<file path="config.mk">
export PLATFORM = ihp-sg13g2
export DESIGN_NAME = fma_issue_arbiter
export DESIGN_NICKNAME = d
export VERILOG_FILES = /design/src/rtl/fma_issue_arbiter.sv
export SDC_FILE = /design/constraint.sdc
export NUM_CORES = 1
export LEC_CHECK = 0
export ABC_AREA = 0
export BUFFER_PORTS_ARGS = -buffer_cell sg13g2_buf_4
export CORE_MARGIN = 30
export CORE_UTILIZATION = 49
export CTS_CLUSTER_DIAMETER = 60
export DETAILED_ROUTE_END_ITERATION = 7
export GPL_ROUTABILITY_DRIVEN = 0
export PLACE_DENSITY = 0.9
export SLEW_MARGIN = 10
export SYNTH_ARGS = -nofsm -noshare
export SYNTH_HDL_FRONTEND = slang
export SYNTH_SLANG_ARGS = --single-unit
export TNS_END_PERCENT = 1
</file>
<file path="constraint.sdc">
create_clock -name clk_in -period 1.49 [get_ports clk_in]
set_input_delay 0.298 -clock clk_in [delete_from_list [all_inputs] [get_ports clk_in]]
set_output_delay 0.298 -clock clk_in [all_outputs]
set_load 0.02 [all_outputs]
</file>
<file path="src/rtl/fma_issue_arbiter.sv">
// fma_issue_arbiter: round-robin, chain-locked sharing of the FMA abc issue port with result-id tagging.
// Optional per-requester grant and stall counters are enabled by defining FMA_ARB_PERF_EN.
module fma_issue_arbiter #(
  parameter int unsigned REQ_COUNT     = 2,
  parameter int unsigned LINE_WIDTH    = 96,
  parameter int unsigned MAX_BURST     = 16,
  parameter int unsigned ID_FIFO_DEPTH = 4,
  localparam int unsigned IDW = (REQ_COUNT > 1) ? $clog2(REQ_COUNT) : 1
) (
  input  logic                            clk_in,
  input  logic                            rst_in,
  input  logic [REQ_COUNT-1:0]            req_valid_in,
  input  logic [REQ_COUNT*LINE_WIDTH-1:0] req_abc_in,
  input  logic [REQ_COUNT-1:0]            req_new_c_in,
  input  logic [REQ_COUNT-1:0]            req_last_in,
  output logic [REQ_COUNT-1:0]            req_ready_out,
  output logic [LINE_WIDTH-1:0]           abc_out,
  output logic                            abc_valid_out,
  output logic                            use_new_c_out,
  output logic                            fma_output_can_be_valid_out,
  input  logic                            fma_valid_in,
  output logic [IDW-1:0]                  result_id_out,
  output logic                            result_valid_out,
  output logic                            busy_out,
  output logic                            error_out
`ifdef FMA_ARB_PERF_EN
  ,
  output logic [REQ_COUNT*16-1:0]         grant_count_out,
  output logic [15:0]                     stall_count_out
`endif
);

  localparam int unsigned BCW = $clog2(MAX_BURST + 1);
  localparam int unsigned PW  = (ID_FIFO_DEPTH > 1) ? $clog2(ID_FIFO_DEPTH) : 1;
  localparam int unsigned CW  = $clog2(ID_FIFO_DEPTH + 1);

  typedef enum logic {S_IDLE, S_LOCKED} state_e;

  state_e                state_q, state_d;
  logic [IDW-1:0]        owner_q, owner_d;
  logic [IDW-1:0]        rr_q, rr_d;
  logic [BCW-1:0]        burst_q, burst_d;
  logic [LINE_WIDTH-1:0] abc_q, abc_d;
  logic                  abc_valid_q, abc_valid_d;
  logic                  use_new_c_q, use_new_c_d;
  logic                  ocv_q, ocv_d;
  logic [IDW-1:0]        rid_q, rid_d;
  logic                  rvalid_q, rvalid_d;
  logic                  busy_q, busy_d;
  logic                  error_q, error_d;
  logic [IDW-1:0]        fifo_q [ID_FIFO_DEPTH];
  logic [IDW-1:0]        fifo_d [ID_FIFO_DEPTH];
  logic [PW-1:0]         wr_q, wr_d;
  logic [PW-1:0]         rd_q, rd_d;
  logic [CW-1:0]         cnt_q, cnt_d;

  logic                  pick_found;
  logic [IDW-1:0]        pick_idx;
  logic [IDW-1:0]        grant_idx;
  logic                  grant_en;
  logic                  accept;
  logic                  forced;
  logic                  last_eff;
  logic                  push;
  logic                  pop;
  logic                  fifo_full;
  logic                  fifo_empty;

  assign fifo_full  = (cnt_q == CW'(ID_FIFO_DEPTH));
  assign fifo_empty = (cnt_q == '0);

  // First valid requester at or after the round-robin pointer, wrapping.
  always_comb begin : rr_pick
    int unsigned idx;
    pick_found = 1'b0;
    pick_idx   = '0;
    idx        = 0;
    for (int unsigned i = 0; i < REQ_COUNT; i++) begin
      idx = (32'(rr_q) + i) % REQ_COUNT;
      if (!pick_found && req_valid_in[IDW'(idx)]) begin
        pick_found = 1'b1;
        pick_idx   = IDW'(idx);
      end
    end
  end

  // A locked chain owns the port; a full id FIFO back-pressures everyone.
  always_comb begin
    grant_idx     = (state_q == S_LOCKED) ? owner_q : pick_idx;
    grant_en      = rst_in && !fifo_full && ((state_q == S_LOCKED) || pick_found);
    req_ready_out = '0;
    if (grant_en) begin
      req_ready_out[grant_idx] = 1'b1;
    end
    accept   = grant_en && req_valid_in[grant_idx];
    forced   = accept && !req_last_in[grant_idx] && (burst_q == BCW'(MAX_BURST - 1));
    last_eff = accept && (req_last_in[grant_idx] || forced);
    push     = last_eff;
    pop      = fma_valid_in && !fifo_empty;
  end

  always_comb begin
    state_d     = state_q;
    owner_d     = owner_q;
    rr_d        = rr_q;
    burst_d     = burst_q;
    abc_d       = abc_q;
    abc_valid_d = 1'b0;
    use_new_c_d = 1'b0;
    ocv_d       = 1'b0;
    rid_d       = rid_q;
    rvalid_d    = 1'b0;
    error_d     = error_q;
    fifo_d      = fifo_q;
    wr_d        = wr_q;
    rd_d        = rd_q;
    cnt_d       = cnt_q;

    if (accept) begin
      abc_d       = req_abc_in[32'(grant_idx)*LINE_WIDTH +: LINE_WIDTH];
      abc_valid_d = 1'b1;
      use_new_c_d = req_new_c_in[grant_idx];
      ocv_d       = last_eff;
      if (last_eff) begin
        state_d = S_IDLE;
        burst_d = '0;
        rr_d    = (grant_idx == IDW'(REQ_COUNT - 1)) ? '0 : grant_idx + IDW'(1);
      end else begin
        state_d = S_LOCKED;
        owner_d = grant_idx;
        burst_d = burst_q + BCW'(1);
      end
    end

    if (push) begin
      fifo_d[wr_q] = grant_idx;
      wr_d         = wr_q + PW'(1);
    end
    if (pop) begin
      rid_d    = fifo_q[rd_q];
      rvalid_d = 1'b1;
      rd_d     = rd_q + PW'(1);
    end
    case ({push, pop})
      2'b10:   cnt_d = cnt_q + CW'(1);
      2'b01:   cnt_d = cnt_q - CW'(1);
      default: cnt_d = cnt_q;
    endcase

    if (forced || (fma_valid_in && fifo_empty)) begin
      error_d = 1'b1;
    end
    busy_d = (state_d != S_IDLE) || (cnt_d != '0);
  end

  always_ff @(posedge clk_in) begin
    if (!rst_in) begin
      state_q     <= S_IDLE;
      owner_q     <= '0;
      rr_q        <= '0;
      burst_q     <= '0;
      abc_q       <= '0;
      abc_valid_q <= 1'b0;
      use_new_c_q <= 1'b0;
      ocv_q       <= 1'b0;
      rid_q       <= '0;
      rvalid_q    <= 1'b0;
      busy_q      <= 1'b0;
      error_q     <= 1'b0;
      wr_q        <= '0;
      rd_q        <= '0;
      cnt_q       <= '0;
      for (int unsigned i = 0; i < ID_FIFO_DEPTH; i++) begin
        fifo_q[i] <= '0;
      end
    end else begin
      state_q     <= state_d;
      owner_q     <= owner_d;
      rr_q        <= rr_d;
      burst_q     <= burst_d;
      abc_q       <= abc_d;
      abc_valid_q <= abc_valid_d;
      use_new_c_q <= use_new_c_d;
      ocv_q       <= ocv_d;
      rid_q       <= rid_d;
      rvalid_q    <= rvalid_d;
      busy_q      <= busy_d;
      error_q     <= error_d;
      wr_q        <= wr_d;
      rd_q        <= rd_d;
      cnt_q       <= cnt_d;
      fifo_q      <= fifo_d;
    end
  end

  assign abc_out                     = abc_q;
  assign abc_valid_out               = abc_valid_q;
  assign use_new_c_out               = use_new_c_q;
  assign fma_output_can_be_valid_out = ocv_q;
  assign result_id_out               = rid_q;
  assign result_valid_out            = rvalid_q;
  assign busy_out                    = busy_q;
  assign error_out                   = error_q;

`ifdef FMA_ARB_PERF_EN
  logic [REQ_COUNT*16-1:0] grant_cnt_q, grant_cnt_d;
  logic [15:0]             stall_cnt_q, stall_cnt_d;

  // Accepted beats per requester and cycles where someone waited without an accept.
  always_comb begin
    grant_cnt_d = grant_cnt_q;
    stall_cnt_d = stall_cnt_q;
    if (accept) begin
      grant_cnt_d[32'(grant_idx)*16 +: 16] = grant_cnt_q[32'(grant_idx)*16 +: 16] + 16'd1;
    end else if (|req_valid_in) begin
      stall_cnt_d = stall_cnt_q + 16'd1;
    end
  end

  always_ff @(posedge clk_in) begin
    if (!rst_in) begin
      grant_cnt_q <= '0;
      stall_cnt_q <= '0;
    end else begin
      grant_cnt_q <= grant_cnt_d;
      stall_cnt_q <= stall_cnt_d;
    end
  end

  assign grant_count_out = grant_cnt_q;
  assign stall_count_out = stall_cnt_q;
`endif

endmodule

</file>
## After elaboration in Yosys (flattened, before gate mapping)

Cells that the tools add are included.

| word-level totals | value |
|---|---|
| bits in registers | 122 |
| input port bits | 201 |
| output and inout bits | 105 |
| word-level logic and storage cells | 97 |

| cells by class | value |
|---|---|
| $add $sub $neg | 7 |
| multipliers | 1 |
| order comparisons | 7 |
| equal/unequal tests | 4 |
| shift-type cells | 1 |
| multiplexer cells | 31 |
| bitwise logic cells | 3 |
| reductions and logical operators | 24 |

Operators with widths:

| kind | count |
|---|---|
| $shiftx A192 B9 Y96 | 1 |
| $mux W1 | 24 |
| $logic_and A1 B1 Y1 | 11 |
| $ge A3 B3 Y1 const B | 2 |
| $lt A1 B2 Y1 const B | 3 |
| $not A2 Y3 | 2 |
| $pmux W3 S2 | 1 |
| $reduce_and A2 Y1 | 3 |
| $add A5 B1 Y5 const B | 1 |
| $eq A5 B4 Y1 const B | 1 |
| $mux W5 | 1 |
| $add A2 B1 Y2 const B | 2 |
| $bwmux W4 | 1 |
| $logic_not A1 Y1 | 4 |
| $logic_or A1 B1 Y1 | 4 |
| $add A3 B1 Y3 const B | 1 |
| $eq A3 B3 Y1 const B | 1 |
| $logic_not A3 Y1 | 1 |
| $lt A3 B1 Y1 const B | 1 |
| $mul A1 B2 Y3 const B | 1 |
| $reduce_bool A3 Y1 | 1 |
| $sub A3 B1 Y3 const B | 1 |
| $add A1 B1 Y1 const B | 2 |
| $bmux W1 S2 | 1 |
| other kinds (7) | 7 |

## Longest topological paths before layout

Gate-level depths: netlist of the first run.

| depth | value |
|---|---|
| word-level depth | 18 |
| gate-level depth with buffers | 10 |
| mapped depth without buffers | 7 |

## Worst setup path after synthesis of the first run

No wires, ideal clock.

| timing path | value |
|---|---|
| kind | input to output |
| start point | input port req_valid_in[1] |
| end point | output port req_ready_out[1] |
| arrival | 1044 ps |
| data required time | 1192 ps |
| slack | 148 ps |
| stages | 6 |
| buffers on the path | 3 |
| cell sequence | nor2b_1 a21o_1 buf_4 buf_4 buf_2 nor2b_1 |

| on the way | value |
|---|---|
| word-level cells in the longest chain between the ends | 12 |
| elaborated cells between the ends (all ways) | 19 |
| classes of those cells | 2 x order compare; 12 x mux; 5 x reduce/logical |

RTL lines:

| item | RTL line | source |
|---|---|---|
| from (decl) | 12 | `input logic [REQ_COUNT-1:0] req_valid_in,` |
| $mux W1 (not written as such) (2 in series) | 80 | `if (!pick_found && req_valid_in[IDW'(idx)]) begin` |
| $mux W1 | 80 |  |
| $logic_not A1 Y1 | 80 |  |
| $logic_and A1 B1 Y1 | 80 |  |
| $mux W1 | 80 |  |
| $mux W1 | 89 | `grant_idx = (state_q == S_LOCKED) ? owner_q : pick_idx;` |
| $lt A1 B2 Y1 (not written as such) / $ge A1 B1 Y1 (equally long branches) | 93 | `req_ready_out[grant_idx] = 1'b1;` |
| $logic_and A1 B1 Y1 (not written as such) | 93 |  |
| $mux W1 (not written as such) | 93 |  |
| $demux W1 S1 | 93 |  |
| $mux W2 (*) | 92 | `if (grant_en) begin` |
| to (decl) | 16 | `output logic [REQ_COUNT-1:0] req_ready_out,` |

Every way passes the cells marked *; elsewhere a longest branch is shown, timed or not. The select of a mux whose other input is x is not followed.

## Worst setup path in the final report of the first run

| timing path | value |
|---|---|
| start point | register cnt_q[1] |
| end point | output port req_ready_out[1] |

| on the way | value |
|---|---|
| word-level cells in the longest chain between the ends | 5 |

RTL lines:

| item | RTL line | source |
|---|---|---|
| from (decl) | 55 | `logic [CW-1:0] cnt_q, cnt_d;` |
| from (signal assigned) | 191 | `cnt_q <= cnt_d;` |
| $eq A3 B3 Y1 | 69 | `assign fifo_full = (cnt_q == CW'(ID_FIFO_DEPTH));` |
| $logic_not A1 Y1 | 90 | `grant_en = rst_in && !fifo_full && ((state_q == S_LOCKED) \|\| pick_found);` |
| $logic_and A1 B1 Y1 (2 in series) | 90 |  |
| $mux W2 | 92 |  |

Every way passes these cells.

==> flow_summary.rst, run 1 <==
.. list-table::
   :header-rows: 1

   * - Metric
     - Value
   * - Upper clock frequency limit
     - 700.2 MHz
   * - Total number of tap cells
     - 0
   * - Number of iterations in the first detailed-routing pass
     - 5
   * - Vias per cell
     - approximately 5.4
   * - Worst IR drop on VDD
     - around 7300 uV
   * - Max-slew headroom at the worst pin
     - 0.9172
   * - Commonest non-fill, non-tap cells in the layout
     - buf_4 (309), nor2_1 (205), tiehi (122)
   * - Inserted Diodes
     - 0
   * - Critical Path Source Type
     - register
   * - Clock-pin slew of the registers on the worst-case setup and hold paths
     - ~30 ps
   * - Clock root buffer master
     - buf_8
   * - Count of warnings emitted by yosys
     - 1
   * - Leftover overflow at the end of global routing
     - 0
   * - Clock tree from TritonCTS
     - built
   * - Number of synthesized register bits
     - 122
   * - Height of the chip
     - 215.1 um
   * - Slowest library cell on the worst path
     - dfrbpq_2
   * - Ordered cell list for the critical path
     - or2_1 -> o21ai_1 -> or2_1 -> nor2b_2 -> buf_8
   * - Source-to-sink clock delay at the later pin of the worst-skew pair
     - ~370 ps
   * - Final setup violating endpoints
     - 0
   * - Final-report hold violation count
     - 0
   * - Std cell rows
     - 40
   * - Violations in the final reports
     - fanout limit
   * - Area of placed instances
     - around 0.017 sq mm
   * - Cell mode on critical path
     - or2_1
   * - Cell depth of the worst hold path
     - 2
   * - Initial standard-cell utilization of the core
     - 0.5046
   * - GR Util Metal4
     - 0.005637
   * - Crit. End Element
     - output port
   * - Longest individual stage delay on the worst path
     - ~200 ps
   * - Hold path endpoint
     - cnt_q[0]
   * - Area taken by multi-input logic gates
     - roughly 0.0052 sq mm
   * - Sequential share of the synthesized area
     - 0.5069
   * - Final Critical Period
     - between 1000 and 1500 ps
   * - Fraction of final layout cells with drive strength greater than 1
     - 0.3447
   * - Number of antenna violations at the first check in global routing
     - 0
   * - H-tree depth reported by CTS
     - 5
   * - Total length of routed wires
     - between 30000 and 40000 um
   * - Final design utilization
     - 0.8182
   * - Number of distinct library cells after synthesis
     - 34
   * - Cell family contributing the most delay on the critical path
     - simple AND/OR/NAND/NOR gates
   * - # fillers
     - 828
   * - Port buffer count
     - 305
   * - Depth of the worst register-to-register path
     - 8
   * - Tightest hold margin
     - roughly 100 ps
   * - First-pass GRT wire length
     - between 50000 and 60000 um
   * - Gate count after technology mapping
     - between 600 and 700
   * - Dominant synthesized flop cell
     - dfrbpq_1
   * - Horiz. Die Dim
     - 215.1 um
   * - All-layer global routing usage
     - 0.1047
   * - Final clock skew
     - around 11 ps
   * - Hold Path Origin
     - rst_in
   * - Metal2 track utilization from global routing
     - 0.2674
   * - Core region area
     - ~0.023 sq mm
   * - Summed instance area of the synthesized netlist
     - around 0.012 sq mm
   * - CP arrival
     - between 1000 and 1500 ps
   * - Post-detailed-route wirelength per cell
     - roughly 30 um
   * - Max-Cap Viols
     - 0
   * - Remaining antenna violation count
     - 0
   * - Number of max-slew violations in the final report
     - 0
   * - Outcome
     - finished with violations
   * - Routed vias
     - 6449
   * - Data required time of the worst path
     - 1190 ps
   * - Final net count
     - between 1k and 1.5k
   * - Min-Delay Path Class
     - in -> reg
   * - Hold-fix buffers at CTS
     - 0
   * - Final standard cell area without fillers
     - between 0.015 and 0.02 sq mm
   * - Total die area
     - ~0.046 sq mm
   * - CTS buffer count
     - 49
   * - Number of max-fanout violations in the final report
     - 1
   * - GR Layer Usage Metal3
     - 0.1580
   * - Total half-perimeter wirelength after legalization and detailed placement
     - between 20000 and 30000 um
   * - Drt initial violations
     - 500
   * - Post-detailed-route DRC marker count
     - 0
   * - Launching instance or port of the critical path
     - cnt_q[1]
   * - Top-Level Pins
     - 306
   * - Power per standard cell area
     - 571.7 mW/mm^2
   * - Register-to-register setup slack
     - ~80 ps
   * - Setup repair after global routing missed its margin
     - yes
   * - Source of the worst register-to-register timing path
     - cnt_q[1]
   * - Critical path buffers and inverters
     - 1
   * - Routing layer with the top usage in global route
     - Metal2
   * - Highest fanout seen on the critical path
     - 5
   * - Most common library cell in the layout ignoring fill and taps
     - buf_4
   * - Signed area change from the synthesized netlist to the final layout
     - 62.15%
   * - Largest buffer count on any clock path
     - 3
   * - Setup Crit Path Kind
     - reg -> out
   * - Via count of the first global-routing pass
     - ~6.7k
   * - Maximum number of pins on one net before global-route repair
     - 17
   * - Total area of sequential cells
     - ~0.006 sq mm
   * - Endpoint of the lowest-slack register-to-register path
     - busy_out
   * - Num Clock Sinks
     - around 120
   * - Setup TNS after final layout
     - 0 ps
   * - Average cell area after synthesis
     - about 17 sq um
   * - Fin crit share
     - 0.9585
   * - Reported leakage power
     - about 0.47 uW
   * - Pin slew with the least headroom to its limit
     - ~210 ps
==> per-layer routing <==
layer / up-vias / routed length (um)
Metal5: - / 33
Metal1: 3314 / -
Metal3: 181 / 15700
Metal2: 2948 / 19670
Metal4: 6 / 1334
==> area by class of cell <==
class | count | area share
repair buffers | 399 | 0.2840
tie cells | 122 | 0.04631
clock inverters | 6 | 0.001708
clock buffers | 49 | 0.07867
inverters | 11 | 0.003416
flip-flops and latches | 122 | 0.3128
multi-input cells | 495 | 0.2731
==> cells by family (layout without fill, tap and decap cells) <==
kind of cell	Yosys count	count (layout)	share of synthesized area
muxes	102	102	0.1586
buffers and inverters	67	465	0.05370
other	1	122	0.0006155
xor gates and xnor gates	5	5	0.006155
and+or+nand+nor	357	357	0.2479
DFF	122	122	0.5069
AOI/OAI and AO/OA	31	31	0.02615
==> cells in the mapped netlist (all sizes together) (3+ instances only) <==
cell	instances	share of area
nor2	208	0.13
dfrbpq	122	0.51
mux2	101	0.16
nor3	100	0.078
buf	56	0.048
o21ai	13	0.010
and2	11	0.0085
inv	11	0.0055
a21oi	10	0.0077
nand2	8	0.0049
nor2b	7	0.0054
nand2b	6	0.0046
nor4	4	0.0055
xnor2	4	0.0049
a21o	3	0.0032
a22oi	3	0.0028
and3	3	0.0032
==> worst max-delay path by stage <==
stage,to,slack (ps),cells past startpoint
finish,req_ready_out[1],60,5
global route,req_ready_out[1],-40,5
CTS,req_ready_out[1],-30,5
detailed placement,abc_out[39],-3,9
global placement,abc_out[65],70,9
floorplan,req_ready_out[1],150,6
==> metrics by stage <==
stage	worst slack [ps]	power, uW	std cells
5_1_grt	-37.20	11260	1204
6_report	61.89	10930	1204
3_5_place_dp	-2.641	6447	1147
3_3_place_gp	73.88	6404	1147
4_1_cts	-28.35	10930	1203
2_1_floorplan	147.7	5631	806
==> registers in the layout, indices dropped and copies added, names as in the netlist, 2 cells and up <==
| signal | flops |
|---|---|
| fifo_q | 4 |
| rd_q | 2 |
| burst_q | 5 |
| cnt_q | 3 |
| abc_out | 96 |
| wr_q | 2 |
==> repair_timing <==
| item | in CTS | in global routing |
|---|---|---|
| setup buffers | 1 | 2 |
| setup endpoints to repair | 18 | 49 |
| pin swaps | 2 | 6 |
| resized for setup | 7 | 21 |
==> report_power, final <==
group	internal, uW	switching [uW]
Sequential	4740	100
Combinational	891	742
Clock	3190	1270
No activity file was read; power rests on OpenSTA's default activity.
==> inputs of run 2 (changes only) <==
==> constraint.sdc (replaced) <==
create_clock -name clk_in -period 1.49 [get_ports clk_in]
set_input_delay 0.2235 -clock clk_in [delete_from_list [all_inputs] [get_ports clk_in]]
set_output_delay 0.2235 -clock clk_in [all_outputs]
set_load 0.02 [all_outputs]
==> run 2 against run 1 <==
  * The run still ends with fanout limit unresolved
  * Register-to-register slack about the same
  * Die area unchanged
  * First-iteration DRC count fell by 12%
  * Cell area decreased by 0.79%
  * Total power decreased by 0.21%
  * Global-route usage shrank 0.18 points
  * Critical path type unchanged
  * Critical endpoint unchanged
  * Largest power group unchanged
==> flow_summary.rst, run 2 (synthesized netlist as in run 1, its figures left out) <==
.. list-table::
   :header-rows: 1

   * - Metric
     - Value
   * - Clock tree from TritonCTS
     - built
   * - Core region area
     - between 0.02 and 0.025 sq mm
   * - Num Clock Sinks
     - 122
   * - Highest fanout seen on the critical path
     - 8
   * - Switching share of total power
     - 0.1935
   * - Data required time of the worst path
     - between 1000 and 1500 ps
   * - Top-Level Pins
     - 306
   * - Total half-perimeter wirelength after legalization and detailed placement
     - 29340 um
   * - Largest buffer count on any clock path
     - 3
   * - Drt initial violations
     - 441
   * - Fraction of final layout cells with drive strength greater than 1
     - 0.3350
   * - CP arrival
     - between 1000 and 1500 ps
   * - Violations in the final reports
     - fanout limit
   * - Remaining antenna violation count
     - 0
   * - Crit. End Element
     - output port
   * - Routed length on Metal3
     - 15420 um
   * - Source-to-sink clock delay at the later pin of the worst-skew pair
     - around 370 ps
   * - Reg power frac
     - 0.444
   * - Critical Path Source Type
     - register
   * - Depth of the worst register-to-register path
     - 9
   * - Via count of the first global-routing pass
     - 6598
   * - Final clock skew
     - 5.929 ps
   * - Final design utilization
     - 0.8117
   * - Power consumption
     - around 11000 uW
   * - Setup Crit Path Kind
     - reg -> out
   * - Register-to-register setup slack
     - 80 ps
   * - Ordered cell list for the critical path
     - and2_1 -> a21o_2 -> buf_8 -> nor2b_1 -> buf_4
   * - Cell depth of the worst hold path
     - 3
   * - Number of max-slew violations in the final report
     - 0
   * - Reported leakage power
     - 0.4578 uW
   * - Final setup violating endpoints
     - 0
   * - Final Critical Period
     - between 1000 and 1500 ps
   * - Fin crit share
     - 0.9535
   * - Switching power summed over all nets
     - ~2100 uW
   * - Source of the worst register-to-register timing path
     - cnt_q[0]
   * - Number of antenna violations at the first check in global routing
     - 0
   * - Post-detailed-route DRC marker count
     - 0
   * - Total number of tap cells
     - 0
   * - Upper clock frequency limit
     - ~700 MHz
   * - Slowest library cell on the worst path
     - dfrbpq_1
   * - Signed area change from the synthesized netlist to the final layout
     - 60.87%
   * - CTS buffer count
     - 49
   * - Min-Delay Path Class
     - in -> reg
   * - Initial standard-cell utilization of the core
     - 0.5046
   * - Longest individual stage delay on the worst path
     - 250 ps
   * - Height of the chip
     - between 200 and 250 um
   * - Routed vias
     - around 6.4k
   * - Hold Path Origin
     - fma_valid_in
   * - Pin slew with the least headroom to its limit
     - 213.1 ps
   * - Clock share of power
     - 0.410
   * - Setup repair after global routing missed its margin
     - yes
   * - DRT Metal2 WL
     - between 15000 and 20000 um
   * - Total length of routed wires
     - about 36000 um
   * - Maximum number of pins on one net before global-route repair
     - 17
   * - Hold path endpoint
     - result_valid_out
   * - Commonest non-fill, non-tap cells in the layout
     - buf_4 (311), nor2_1 (206), tiehi (122)
   * - Tightest hold margin
     - 84.72 ps
   * - # fillers
     - 914
   * - Max-Cap Viols
     - 0
   * - Inserted Diodes
     - 0
   * - Std cell rows
     - 40
   * - Post-detailed-route wirelength per cell
     - around 30 um
   * - Area of placed instances
     - between 0.015 and 0.02 sq mm
   * - Leftover overflow at the end of global routing
     - 0
   * - Max-slew headroom at the worst pin
     - 0.9150
   * - Total die area
     - roughly 0.046 sq mm
   * - Setup TNS after final layout
     - 0 ps
   * - Power per standard cell area
     - between 500 and 600 mW/mm^2
   * - Routed length on Metal4
     - 851 um
   * - Final standard cell area without fillers
     - 0.01897 sq mm
   * - Hold-fix buffers at CTS
     - 0
   * - Number of max-fanout violations in the final report
     - 1
   * - Most common library cell in the layout ignoring fill and taps
     - buf_4
   * - Outcome
     - finished with violations
   * - Port buffer count
     - 305
   * - Endpoint of the lowest-slack register-to-register path
     - abc_out[2]
   * - Final-report hold violation count
     - 0
   * - Horiz. Die Dim
     - roughly 220 um
   * - Worst IR drop on VDD
     - about 5700 uV
   * - First-pass GRT wire length
     - between 50000 and 60000 um
   * - Part of the total power dissipated in combinational logic
     - 0.146
   * - Vias per cell
     - 5.285
   * - Number of iterations in the first detailed-routing pass
     - 4
   * - Number of flip-flops under the largest register name
     - 96
   * - All-layer global routing usage
     - 0.1029
   * - Clock-pin slew of the registers on the worst-case setup and hold paths
     - about 20 ps
   * - H-tree depth reported by CTS
     - 5
   * - Internal Dissipation
     - about 8800 uW
   * - Clock root buffer master
     - buf_8
   * - Final net count
     - roughly 1.4k
-- run 2: layout make-up --
cell class / count / area, sq um / area share
Clock buffer: 49 / 1504 / 0.07929
Clock inverter: 6 / 32.66 / 0.001722
Inverter: 11 / 65.32 / 0.003443
Multi-Input combinational cell: 495 / 5180 / 0.2731
Sequential cell: 122 / 5978 / 0.3152
Tie cell: 122 / 885.4 / 0.04668
Timing Repair Buffer: 398 / 5323 / 0.2806
-- run 2: critical path, delay by kind of cell (launching register included) --
family	cells	cell delay (ps)
flip-flops	1	250
AO/OA/AOI/OAI	1	90
buffers and inverters	2	230
AND/OR/NAND/NOR	2	260
-- run 2: timing repair --
action,4_1_cts,5_1_grt
pin swaps,1,2
resized for setup,1,12
setup buffers,2,1
endpoints found under the setup margin,2,69
-- run 2: worst max-delay path by stage --
| stage | startpoint | end | slack (ps) | depth (start not counted) |
|---|---|---|---|---|
| after floorplan | state_q | owner_q | 260 | 9 |
| after global placement | req_valid_in[1] | abc_out[4] | 1 | 9 |
| after detailed placement | req_valid_in[1] | abc_out[82] | -30 | 9 |
| after CTS | cnt_q[0] | abc_out[87] | 6 | 9 |
| after global routing | cnt_q[1] | abc_out[4] | -30 | 9 |
| final | state_q | req_ready_out[1] | 70 | 5 |
-- run 2: per-stage QoR --
| stage | setup slack [ps] | instances |
|---|---|---|
| global route | -31.82 | 1203 |
| finish | 69.32 | 1203 |
| CTS | 6.068 | 1202 |
| floorplan | 260.3 | 806 |
| detailed placement | -33.06 | 1146 |
| global placement | 1.218 | 1144 |
-- run 2: power groups by stage --
stage               clock [uW]  combinational [uW]  sequential, uW
floorplan                    0                 663            4970
global placement             0                1530            4860
detailed placement           0                1560            4870
CTS                       4500                1580            4840
global route              4650                1700            4860
finish                    4470                1590            4840
-- run 2: routing by layer --
metal / global-route usage / vias to the layer above / share of wire
Metal2: 0.2691 / 2887 / 0.55
Metal1: - / 3320 / -
Metal4: 0.002102 / 0 / 0.024
Metal5: 0 / - / 0
Metal3: 0.1532 / 151 / 0.43
==> inputs of run 3 (changes only) <==
--- a/config.mk
+++ b/config.mk
@@ -7,12 +7,14 @@
 export LEC_CHECK = 0
 export ABC_AREA = 0
 export BUFFER_PORTS_ARGS = -buffer_cell sg13g2_buf_4
+export CELL_PAD_IN_SITES_DETAIL_PLACEMENT = 0
+export CELL_PAD_IN_SITES_GLOBAL_PLACEMENT = 2
 export CORE_MARGIN = 30
-export CORE_UTILIZATION = 49
+export CORE_UTILIZATION = 31
 export CTS_CLUSTER_DIAMETER = 60
 export DETAILED_ROUTE_END_ITERATION = 7
 export GPL_ROUTABILITY_DRIVEN = 0
-export PLACE_DENSITY = 0.9
+export PLACE_DENSITY = 0.91
 export SLEW_MARGIN = 10
 export SYNTH_ARGS = -nofsm -noshare
 export SYNTH_HDL_FRONTEND = slang
==> run 3 against run 2 <==
  * The run still ends with fanout limit unresolved
  * Via count fell by 5.4%
  * Worst setup slack improved by 22 ps
  * Sequential power barely moved
  * Routed wire length fell by 2.1%
  * Worst hold slack improved by 27 ps
  * Core utilization fell by 30 points
  * Critical path type unchanged
  * Critical endpoint is now req_ready_out[0]
==> flow_summary.rst, run 3 (synthesized netlist as in run 1, its figures left out) <==
.. list-table::
   :header-rows: 1

   * - Metric
     - Value
   * - Smallest setup slack after layout
     - slightly above 90 ps
   * - H-tree depth reported by CTS
     - 5
   * - Hold Path Origin
     - fma_valid_in
   * - Hold path endpoint
     - result_valid_out
   * - Final clock skew
     - 6.164 ps
   * - Height of the chip
     - about 260 um
   * - Data required time of the worst path
     - about 1300 ps
   * - Horiz. Die Dim
     - around 260 um
   * - Commonest non-fill, non-tap cells in the layout
     - buf_4 (312), nor2_1 (206), tiehi (122)
   * - Inserted Diodes
     - 0
   * - Std cell rows
     - 51
   * - Total length of routed wires
     - 35400 um
   * - Number of iterations in the first detailed-routing pass
     - 5
   * - Hold-fix buffers at CTS
     - 0
   * - Post-detailed-route DRC marker count
     - 0
   * - Register-to-register setup slack
     - 100 ps
   * - Setup Crit Path Kind
     - reg -> out
   * - Fraction of final layout cells with drive strength greater than 1
     - 0.3314
   * - GR Util Metal4
     - 0
   * - Critical Path Source Type
     - register
   * - Final Critical Period
     - about 1400 ps
   * - Final net count
     - ~1.4k
   * - Remaining antenna violation count
     - 0
   * - Min-Delay Path Class
     - in -> reg
   * - Post-detailed-route wirelength per cell
     - between 20 and 30 um
   * - Most common library cell in the layout ignoring fill and taps
     - buf_4
   * - Port buffer count
     - 305
   * - Reported leakage power
     - 1.304 uW
   * - Fin crit share
     - 0.9390
   * - Clock root buffer master
     - buf_8
   * - Upper clock frequency limit
     - between 700 and 800 MHz
   * - Routing layer with the top usage in global route
     - Metal2
   * - Metal2 track utilization from global routing
     - 0.1748
   * - Max-Cap Viols
     - 0
   * - Power per standard cell area
     - approximately 570 mW/mm^2
   * - Initial standard-cell utilization of the core
     - 0.3146
   * - Endpoint of the lowest-slack register-to-register path
     - owner_q
   * - Clock tree from TritonCTS
     - built
   * - Signed area change from the synthesized netlist to the final layout
     - 61.16%
   * - Total number of tap cells
     - 0
   * - Violations in the final reports
     - fanout limit
   * - Highest fanout seen on the critical path
     - 8
   * - Number of max-fanout violations in the final report
     - 1
   * - GR Layer Usage Metal3
     - 0.1192
   * - Pin slew with the least headroom to its limit
     - 218.6 ps
   * - Crit. End Element
     - output port
   * - Core region area
     - around 0.037 sq mm
   * - Setup repair after global routing missed its margin
     - yes
   * - Clock-pin slew of the registers on the worst-case setup and hold paths
     - approximately 20 ps
   * - Number of max-slew violations in the final report
     - 0
   * - CP arrival
     - around 1200 ps
   * - Cell depth of the worst hold path
     - 3
   * - Source-to-sink clock delay at the later pin of the worst-skew pair
     - 370 ps
   * - Num Clock Sinks
     - 122
   * - All-layer global routing usage
     - 0.07212
   * - Total die area
     - approximately 0.065 sq mm
   * - Tightest hold margin
     - ~110 ps
   * - Number of antenna violations at the first check in global routing
     - 0
   * - Outcome
     - finished with violations
   * - Final-report hold violation count
     - 0
   * - Vias per cell
     - around 5
   * - Leftover overflow at the end of global routing
     - 0
   * - Depth of the worst register-to-register path
     - 8
   * - Worst IR drop on VDD
     - 22790 uV
   * - Top-Level Pins
     - a little over 300
   * - Via count of the first global-routing pass
     - roughly 6.7k
   * - Number of flip-flops under the largest register name
     - 96
   * - Drt initial violations
     - ~220
   * - Largest buffer count on any clock path
     - 3
   * - Final setup violating endpoints
     - 0
   * - Max-slew headroom at the worst pin
     - 0.9128
   * - Maximum number of pins on one net before global-route repair
     - 17
   * - Total half-perimeter wirelength after legalization and detailed placement
     - a little over 30000 um
   * - Source of the worst register-to-register timing path
     - rr_q
   * - Place WS
     - between 30 and 40 ps
   * - First-pass GRT wire length
     - 51620 um
   * - CTS buffer count
     - just under 50
   * - Routed vias
     - between 6k and 7k
## run 3: cell types whose count changed in the layout (fill, tap and decap cells not counted), sizes merged
cell and change:
buf +1
## run 3: worst max-delay path, cell delays in order, from the launching register on
cell	delay (ps)
dfrbpq_1	180
nand2b_1	100
a21o_2	160
buf_8	100
buf_8	80
nor2_1	70
buf_4	120
## run 3: power breakdown
group,internal (uW),switching [uW]
logic,874,704
registers,4740,92.1
clock network,3190,1290
total,8800,2080
## run 3: worst max-delay path by stage
stage | from | endpoint | slack [ps] | cells after the start
floorplan | state_q | owner_q | 260 | 9
finish | rr_q | req_ready_out[0] | 90 | 6
detailed placement | req_valid_in[1] | owner_q | 40 | 8
global route | cnt_q[1] | abc_out[56] | -20 | 9
global placement | req_valid_in[1] | owner_q | 70 | 8
CTS | state_q | req_ready_out[1] | 20 | 6
## run 3: area by class of cell
type                       count  area [sq um]
tie                          122         885.4
clock buffer                  49          1504
inverter                      11         65.32
fill                        2200         18470
clock inverter                 6         32.66
multi-input combinational    495          5180
sequential                   122          5980
timing repair buffer         399          5356
## run 3: metal layers
layer   routed length [um]  up-vias
Metal1                   -     3311
Metal2               18680     2667
Metal3               16550       37
Metal4                 166        0
Metal5                   0        -
## run 3: repair_timing
| item | CTS | global route |
|---|---|---|
| pin swaps | 1 | 2 |
| gates resized for setup | 3 | 8 |
| setup buffers | 1 | 2 |
| endpoints found under the setup margin | 2 | 47 |
## run 3: through the flow
stage	util	instance area, sq um	setup TNS, ps	power (uW)	cells
floorplan	-	12670	0	5631	806
global placement	0.4640	17390	0	6439	1145
detailed placement	0.4642	17400	0	6449	1146
CTS	0.5055	18950	0	10970	1202
global route	0.5071	19000	-59.24	11290	1204
finish	0.5071	19000	0	10890	1204
